### config.mk
export PLATFORM = asap7
export DESIGN_NAME = line_editor
export DESIGN_NICKNAME = d
export VERILOG_FILES = /design/src/rtl/line_editor.sv
export SDC_FILE = /design/constraint.sdc
export NUM_CORES = 1
export LEC_CHECK = 0
export BUFFER_PORTS_ARGS = -buffer_cell BUFx2_ASAP7_75t_R
export CORE_MARGIN = 1.2
export CORE_UTILIZATION = 30
export CORNER = TC
export CTS_CLUSTER_SIZE = 40
export DETAILED_ROUTE_END_ITERATION = 7
export PLACE_DENSITY_LB_ADDON = 0.12
export SYNTH_ARGS = -nofsm -noshare
export SYNTH_HDL_FRONTEND = slang
export SYNTH_SLANG_ARGS = --single-unit
### constraint.sdc
# times in ps, capacitances in fF
create_clock -name clk -period 717 [get_ports clk]
set_input_delay 0 -clock clk [delete_from_list [all_inputs] [get_ports clk]]
set_output_delay 0 -clock clk [all_outputs]
set_load 0.5 [all_outputs]
### src/rtl/line_editor.sv
// Cursor-addressed edit line with insert/delete at cursor; Enter streams the line out over valid/ready.
// Optional macro LINE_EDITOR_CR_TERM_EN appends a 0x0D terminator byte to every committed line.
module line_editor #(
    parameter int DEPTH = 16
) (
    input  logic                         clk,
    input  logic                         rst,
    input  logic [7:0]                   char_in,
    input  logic                         char_valid,
    input  logic                         left_cursor,
    input  logic                         right_cursor,
    input  logic                         Delete,
    input  logic                         Enter,
    output logic [7:0]                   out_char,
    output logic                         out_valid,
    input  logic                         out_ready,
    output logic                         out_last,
    output logic [$clog2(DEPTH+1)-1:0]   cursor_pos,
    output logic [$clog2(DEPTH+1)-1:0]   line_len,
    output logic                         busy,
    output logic                         overflow
);
    localparam int PW = $clog2(DEPTH + 1);
    localparam int AW = $clog2(DEPTH);
    localparam logic [PW-1:0] DEPTH_W = PW'(DEPTH);

    typedef enum logic [1:0] {S_EDIT, S_SEND, S_CLEAR} state_t;

    state_t          state_reg, state_next;
    logic [PW-1:0]   len_reg, cur_reg, idx_reg;
    logic            overflow_reg;
    logic [7:0]      buf_reg [DEPTH];
    logic [DEPTH-1:0][7:0] buf_next;

    logic edit_en, do_enter, do_char, do_insert, do_overflow;
    logic do_delete, do_left, do_right;
    logic handshake, send_last, enter_empty, clear_line;
    logic [PW-1:0] last_idx;

    // One action per cycle: lower-priority pulses are masked by any higher raw pulse.
    assign edit_en     = (state_reg == S_EDIT);
    assign do_enter    = edit_en & Enter;
    assign do_char     = edit_en & ~Enter & char_valid;
    assign do_insert   = do_char & (len_reg != DEPTH_W);
    assign do_overflow = do_char & (len_reg == DEPTH_W);
    assign do_delete   = edit_en & ~Enter & ~char_valid & Delete & (cur_reg < len_reg);
    assign do_left     = edit_en & ~Enter & ~char_valid & ~Delete & left_cursor
                         & (cur_reg != '0);
    assign do_right    = edit_en & ~Enter & ~char_valid & ~Delete & ~left_cursor
                         & right_cursor & (cur_reg < len_reg);

`ifdef LINE_EDITOR_CR_TERM_EN
    assign last_idx    = len_reg;
    assign enter_empty = 1'b0;
`else
    assign last_idx    = len_reg - PW'(1);
    assign enter_empty = (len_reg == '0);
`endif

    assign handshake  = (state_reg == S_SEND) & out_ready;
    assign send_last  = (idx_reg == last_idx);
    assign clear_line = (state_next == S_CLEAR) | (state_reg == S_CLEAR);

    // Each cell picks its neighbour value for the shift required by insert or delete.
    genvar gi;
    generate
        for (gi = 0; gi < DEPTH; gi++) begin : g_cell
            logic [7:0] from_left, from_right;
            if (gi == 0) begin : g_first
                assign from_left = char_in;
            end else begin : g_mid_l
                assign from_left = buf_reg[gi-1];
            end
            if (gi == DEPTH - 1) begin : g_last
                assign from_right = 8'h00;
            end else begin : g_mid_r
                assign from_right = buf_reg[gi+1];
            end
            assign buf_next[gi] =
                (do_insert && (PW'(gi) == cur_reg)) ? char_in    :
                (do_insert && (PW'(gi) >  cur_reg)) ? from_left  :
                (do_delete && (PW'(gi) >= cur_reg)) ? from_right :
                                                      buf_reg[gi];
        end
    endgenerate

    always_ff @(posedge clk) begin
        for (int i = 0; i < DEPTH; i++) begin
            buf_reg[i] <= buf_next[i];
        end
    end

    always_ff @(posedge clk) begin
        if (rst) begin
            state_reg <= S_EDIT;
        end else begin
            state_reg <= state_next;
        end
    end

    always_comb begin
        state_next = state_reg;
        case (state_reg)
            S_EDIT:  if (do_enter) state_next = enter_empty ? S_CLEAR : S_SEND;
            S_SEND:  if (handshake && send_last) state_next = S_CLEAR;
            S_CLEAR: state_next = S_EDIT;
            default: state_next = S_EDIT;
        endcase
    end

    always_ff @(posedge clk) begin
        if (rst) begin
            len_reg      <= '0;
            cur_reg      <= '0;
            idx_reg      <= '0;
            overflow_reg <= 1'b0;
        end else begin
            overflow_reg <= do_overflow;
            if (clear_line) begin
                len_reg <= '0;
                cur_reg <= '0;
            end else if (do_insert) begin
                len_reg <= len_reg + PW'(1);
                cur_reg <= cur_reg + PW'(1);
            end else if (do_delete) begin
                len_reg <= len_reg - PW'(1);
            end else if (do_left) begin
                cur_reg <= cur_reg - PW'(1);
            end else if (do_right) begin
                cur_reg <= cur_reg + PW'(1);
            end
            if (do_enter) begin
                idx_reg <= '0;
            end else if (handshake) begin
                idx_reg <= idx_reg + PW'(1);
            end
        end
    end

    always_comb begin
        out_valid  = (state_reg == S_SEND);
        out_last   = (state_reg == S_SEND) & send_last;
        busy       = (state_reg != S_EDIT);
        overflow   = overflow_reg;
        cursor_pos = cur_reg;
        line_len   = len_reg;
        out_char   = 8'h00;
        if (state_reg == S_SEND) begin
`ifdef LINE_EDITOR_CR_TERM_EN
            // idx can equal DEPTH only on the terminator slot, so the array read stays in range.
            out_char = (idx_reg == len_reg) ? 8'h0D : buf_reg[idx_reg[AW-1:0]];
`else
            out_char = buf_reg[idx_reg[AW-1:0]];
`endif
        end
    end

endmodule

=== Yosys cells after proc, flatten, opt, wreduce, memory -nomap -nowiden ===
Memory sizes are Yosys's and may differ from the RTL's. A register that Yosys moved wholly into a read port is not among the register bits.
Cells that the tools add are included.

* Register bits: 18
* Memory bits (writable): 128
* Bits of input ports: 16
* Output and inout bits: 22
* Word-level logic and storage cells: 204
* Memories kept: 1

{| class="wikitable"
|+ Memory list
! memory !! words !! width !! rd ports !! clocked after Yosys merged registers in !! wr ports !! line !! RTL
|-
| buf_reg || 16 || 8 || 17 || 1 || 16 || 32 || <nowiki>logic [7:0] buf_reg [DEPTH];</nowiki>
|}

* Add/subtract/negate cells: 5
* Magnitude comparators: 32
* Equality and inequality tests: 22
* Muxes and demuxes: 60
* Bitwise operators: 21
* Reduce and logical (&&, ||, !) cells: 58

{| class="wikitable"
|+ Operator list
! cell !! count
|-
| 2-to-1 mux 8 bit || 48
|-
| logical AND 1 bit || 48
|-
| equality test 4 x 5 -> 1 bit (first input constant) || 8
|-
| greater-or-equal comparator 4 x 5 -> 1 bit (first input constant) || 8
|-
| > comparator 4 x 5 -> 1 bit (first input constant) || 8
|-
| 2-to-1 mux 5 bit || 6
|-
| equality test 3 x 5 -> 1 bit (first input constant) || 4
|-
| greater-or-equal comparator 3 x 5 -> 1 bit (first input constant) || 4
|-
| > comparator 3 x 5 -> 1 bit (first input constant) || 4
|-
| bitwise AND 1 bit || 16
|-
| adder 5 x 1 -> 5 bit (second input constant) || 3
|-
| equality test 2 x 5 -> 1 bit (first input constant) || 2
|-
| greater-or-equal comparator 1 x 5 -> 1 bit (first input constant) || 2
|-
| greater-or-equal comparator 2 x 5 -> 1 bit (first input constant) || 2
|-
| > comparator 2 x 5 -> 1 bit (first input constant) || 2
|-
| zero test 5 bit || 2
|-
| subtractor 5 x 1 -> 5 bit (second input constant) || 2
|-
| 2-to-1 mux 4 bit || 2
|-
| 2-to-1 mux 2 bit || 3
|-
| equality test 1 x 5 -> 1 bit (first input constant) || 1
|-
| equality test 5 bit || 1
|-
| equality test 5 bit (second input constant) || 1
|-
| > comparator 1 x 5 -> 1 bit (first input constant) || 1
|-
| less-than comparator 5 bit || 1
|-
| 13 further kinds || 19
|}

=== Longest topological paths before layout ===
Gate-level depths: netlist (run 1).

* Depth after elaboration: 11
* Gate-level depth with buffers: 11
* Mapped depth without buffers: 7

=== Least setup slack after synthesis (run 1) ===
OpenSTA, ideal clock, no wires.

* Path kind: flip-flop to flip-flop
* Start point: register state_reg[1]
* End point: memory buf_reg[4][7]
* Setup time: 17.6 ps
* Arrival time: 314.3 ps
* Data required time: 699.4 ps
* Slack: 385.1 ps
* Cell stages (with the launch flop): 9
* Cell sequence: DFFHQNx1 AND4x2 BUFx4f AND2x4 BUFx6f BUFx6f AND5x1 AO21x1 OA21x2

{| class="wikitable"
|+ RTL lines
! item !! line !! RTL
|-
| start, declared || 29 || <nowiki>state_t state_reg, state_next;</nowiki>
|-
| start signal, assigned || 97 || <nowiki>state_reg <= state_next;</nowiki>
|-
| end, declared || 32 ||
|}

==> qor.yml, run 1 <==
grt_pass1_vias: 11000
cts-root-buf: "BUFx8"
reg2reg_slack_ps: 243
coreArea_um2: 521
synth_seq_cells: 150
place_ws_ps: 259
netlist.area_leader.share: 0.275
cts_tree: "built"
worst_setup_path_end_kind: "flip-flop"
cts_setup_buffers: 0
p_leak_nw: 153
final.period_utilization: 0.661
yosysMostFrequentCell: "NAND2x1"
fin_setup_tns_ps: 0
gp_congestion: 0.582
initial_utilization: 0.305
setup_violations: 0
ant_nets: 0
clk_pin_slew_worst_paths_ps: 13
min_from: "Enter"
maxSlewViolCount: 0
period_minus_slack_ps: 474
via_count: 12700
yosysTopAreaCell: "DFFHQNx1"
synth_common_cells: "NAND2x1, DFFHQNx1, AO21x1, OA211x2, OA21x2"
hp-class: "input port to flip-flop"
final_nets: 1317
cts.htree.levels: 4
worstPathRequired_ps: 790
die_area_um2: 646
synthTopCellsByArea: "DFFHQNx1, NAND2x1, OA211x2"
tightest_slew_ps: 261
cellPowerDensity_mw_per_mm2: 7310
synthToLayoutAreaGrowth_pct: 4.74
synth.distinct_cells: 40
multiInputGateArea_um2: 101
syn_avg_cell_area_um2: 0.120
first_iter_violations: 315
fp.dieW_um: 25.4
maxCapViolations: 0
synthCells: 1328
firstDrtPassIters: 5
yosysWarnings: 1
arrival_ps: 547
clkSinkCount: 150
grt_max_degree: 56
drc: 0
rows: 84
reg2reg_depth: 7
peakVddDrop_uv: 1990
rr_startpoint: "cursor_pos[2]"
whs_endpoint: "state_reg[0]"
utilization: 0.320
async_flop_share: 0
yosysSeqAreaShare: 0.275
drive_gt1_frac: 0.343
startpoint_type: "flip-flop"
largest_reg_flops: 128
status: "complete, no violations"
clock_skew_ps: 9.98
fin_ws_ps: 243
fmax_ghz: 2.11
cts_made_buffers: 17
hold_slack_ps: 8.67
relSlewSlack: 0.184
via_per_inst: 8.57
critPathKind: "flip-flop to flip-flop"
synth.cell_area_um2: 159
hold_viol_final: 0
grt_pass1_wl_mm: 7.34
whs_path_depth: 7
clk-insertion-delay-late_ps: 86
ios: 38
diodes: 0
rsz0062_at_grt: "no"
synth-main-ff-cell: "DFFHQNx1"
chipHeight_um: 25.4
wl_per_cell_um: 3.52
cts_resized: 0
grt-ovfl-total: 0
cts-hold-fix-buffers: 27
syn_nets: 1344
port_buffers: 37
regArea_um2: 43.8
critPathLaunch: "cursor_pos[2]"
drt-total-wl_mm: 5.22
r2r-end: "buf_reg[2][6]"
fill_cells: 2518
dpl.hpwl_mm: 3.66
cp_max_fo: 24
grtUsageTotal: 0.0970
ctsLongestPathBuffers: 2
-- routing by layer --
layer	vias up	GRT usage	routed length (µm)
M3	572	0.196	2560
M4	48	0.0257	332
M5	0	0.0158	75
M7	-	0	0
M6	0	0	0
M2	7403	0.232	2250
M1	4670	-	-
-- area by class of cell --
type	count	share of cell area
sequential	150	0.263
inverter	89	0.0240
clock buffer	28	0.0436
multi-input combinational	969	0.605
timing repair buffer	74	0.0333
clock inverter	3	0.00149
tap	168	0.0294
-- cell usage in the layout, fill, tap and decap left out, drive strengths merged, types with 3 or more instances in the layout --
cell and count:
BUF 102, OR5 3, AO22 5, OA222 9, AO21 146, NAND2 179
AO221 12, AND2 63, AND4 17, AOI22 17, OAI21 18, AND5 3
AOI21 37, AOI211 52, XNOR2 9, OR4 7, AND3 93, OR3 37
OA21 95, DFFHQN 150, INV 92, OA211 112, NOR2 16, OR2 31
XOR2 5
-- worst max-delay path by stage --
stage / endpoint
after floorplan: buf_reg[4][7]
after global routing: buf_reg[2][6]
after global placement: buf_reg[2][0]
after detailed placement: buf_reg[2][5]
final: buf_reg[2][6]
after CTS: buf_reg[2][4]
-- power by group --
group | total (mW) | switching [mW] | internal [mW]
Sequential | 0.499 | 0.109 | 0.389
Clock | 0.329 | 0.117 | 0.213
Combinational | 0.389 | 0.155 | 0.235
-- kinds of logic after synthesis --
kind of cell / share of synthesized area
buffers and inverters: 0.0908
AO/OA/AOI/OAI: 0.362
XOR/XNOR: 0.0141
AND/OR/NAND/NOR: 0.258
flip-flops: 0.275
-- critical path: stages, from the launching register on --
cell and delay (ps):
DFFHQNx1 108, AND3x1 96, NAND2x1 24, OR3x1 118, NOR2x1 31, AOI211x1 16
AO21x1 31, OA21x2 24
-- through the flow --
| step | instance area (µm²) | std cells | total power [mW] |
|---|---|---|---|
| 3_5_place_dp | 157 | 1423 | 0.889 |
| 3_3_place_gp | 157 | 1423 | 0.889 |
| 2_1_floorplan | 159 | 1328 | 0.833 |
| 4_1_cts | 166 | 1481 | 1.22 |
| 5_1_grt | 166 | 1481 | 1.25 |
| 6_report | 166 | 1481 | 1.22 |
Power figures use the tool's default switching activity.
==> inputs of run 2 (changes only) <==
Clock period 717 ps to 390 ps, I/O delays scaled along.
==> run 2 against run 1 <==
- total power rose by 85%
- worst hold slack lost 1.3 ps
- sequential share of layout area shrank 1.0 points
- combinational power up 89%
- largest power group unchanged
- highest routed layer unchanged
- critical path type is now flip-flop to output port
- the run now ends with setup timing unresolved
- register-to-register slack lost 230 ps
==> qor.yml, run 2 (same netlist as run 1, synthesis figures left out) <==
status: "finished with violations"
failed_checks: "setup timing"
port_buffers: 37
min_from: "char_in[4]"
drt-total-wl_mm: 5.35
critPathKind: "flip-flop to output port"
use_m3: 0.199
period_minus_slack_ps: 410
swShare: 0.317
critPathMaxStageDelay_ps: 93
final.period_utilization: 1.05
drive_gt1_frac: 0.374
die_area_um2: 646
internal_power_mw: 1.54
grt-ovfl-total: 0
clk_pin_slew_worst_paths_ps: 14
cts.htree.levels: 4
layout_common_cells: "NAND2x1, DFFHQNx1, AO21x1"
diodes: 0
rsz0062_at_grt: "yes"
via_count: 13200
wl_per_cell_um: 3.48
worst_setup_path_end_kind: "output port"
chipHeight_um: 25.4
relSlewSlack: 0.509
final_cell_count_no_fill: 1536
via_per_inst: 8.60
setup_violations: 8
hold_slack_ps: 7.40
cellPowerDensity_mw_per_mm2: 13000
dpl.hpwl_mm: 3.77
rr_startpoint: "line_len[1]"
cts-root-buf: "BUFx8"
grtUsageTotal: 0.0986
first_iter_violations: 356
globalRoutem2Util: 0.238
mostFrequentLayoutCell: "NAND2x1"
pwr-share-clk: 0.264
grt_max_degree: 47
fp.dieW_um: 25.4
dp_cells: 1467
grt_pass1_wl_mm: 7.45
fmax_ghz: 2.44
comb_power_share: 0.326
rows: 84
fin_ws_ps: -20.1
clock_skew_ps: 8.48
p_leak_nw: 168
crit_path_frequent_cell: "OA211x2"
power_switching_uw: 714
hp-class: "input port to flip-flop"
coreArea_um2: 521
clk-insertion-delay-late_ps: 84
peakVddDrop_uv: 3830
grt_pass1_vias: 11200
initial_utilization: 0.305
synthToLayoutAreaGrowth_pct: 8.96
startpoint_type: "flip-flop"
maxCapViolations: 0
crit_chain: "BUFx12f -> OA211x2 -> OR3x1 -> OA211x2 -> OA21x2 -> BUFx3"
grt.busiest_layer: "M2"
drc: 0
cts_tree: "built"
ant_nets: 0
power_mw: 2.25
power_frac_seq: 0.410
cp_max_fo: 46
arrival_ps: 410
utilization: 0.333
maxSlewViolCount: 0
gr-usage-m4: 0.0237
firstDrtPassIters: 4
largest_reg_flops: 128
cts_made_buffers: 17
gp_congestion: 0.584
worstPathRequired_ps: 390
clkSinkCount: 150
crit_slowest_cell: "DFFHQNx3"
final_nets: 1371
ios: 38
ctsLongestPathBuffers: 2
tightest_slew_ps: 157
hold_viol_final: 0
## run 2: cell count changes in the layout (fill, tap and decap cells not counted), moves of 4 or more
cell / change
BUFx4f: +4
BUFx12f: +4
INVx2: +4
AND2x4: +5
AND2x2: -5
BUFx3: +43
INVx1: -4
BUFx6f: +13
BUFx2: -8
## run 2: power groups by stage
stage          Combinational (mW)  Clock [mW]  Sequential, mW
3_5_place_dp                0.719           0           0.934
3_3_place_gp                0.716           0           0.937
6_report                    0.734       0.594           0.924
5_1_grt                     0.766       0.616           0.935
4_1_cts                     0.731       0.600           0.923
2_1_floorplan               0.658           0           0.874
## run 2: layout make-up
type / count / area (µm²)
fill: 2533 / 347
multi-input combinational: 969 / 101
sequential: 150 / 43.8
timing repair buffer: 128 / 11.9
clock buffer: 28 / 7.09
tap: 168 / 4.90
inverter: 89 / 4.05
clock inverter: 4 / 0.292
## run 2: worst max-delay path: cells and delay by family (launching register included)
kind	cells	cell delay [ps]
AOI/OAI and AO/OA	3	117
and+or+nand+nor	1	33
buffers and inverters	2	52
DFF	1	93
## run 2: path summary, 6_finish.rpt
check	depth (start not counted)	slack, ps	end
worst min register to register	1	52	buf_reg[13][0]
worst max-delay path	6	-20	out_char[5]
worst min-delay path	4	7	buf_reg[9][4]
worst max register to register	8	11	buf_reg[3][1]
## run 2: timing repair
item | 4_1_cts | 5_1_grt
cloned | 1 | 0
hold buffers | 27 | 0
hold endpoints to repair | 69 | 0
gates resized for setup | 33 | 8
pin swaps | 11 | 10
endpoints found under the setup margin | 8 | 22
setup buffers | 9 | 0
## run 2: layer usage
metal	wire, µm	share of wire	vias up
M1	-	-	4779
M2	2300	0.43	7720
M3	2630	0.49	660
M4	360	0.067	52
M5	62	0.012	0
M6	0	0	0
M7	0	0	-
## run 2: metrics by stage
stage                     TNS, ps  cell area, µm²  setup slack [ps]
after floorplan                 0             159              58.1
after global placement          0             161              21.5
after detailed placement        0             161              19.9
after CTS                   -50.7             173             -9.66
after global routing         -118             173             -19.9
final                       -93.4             173             -20.1
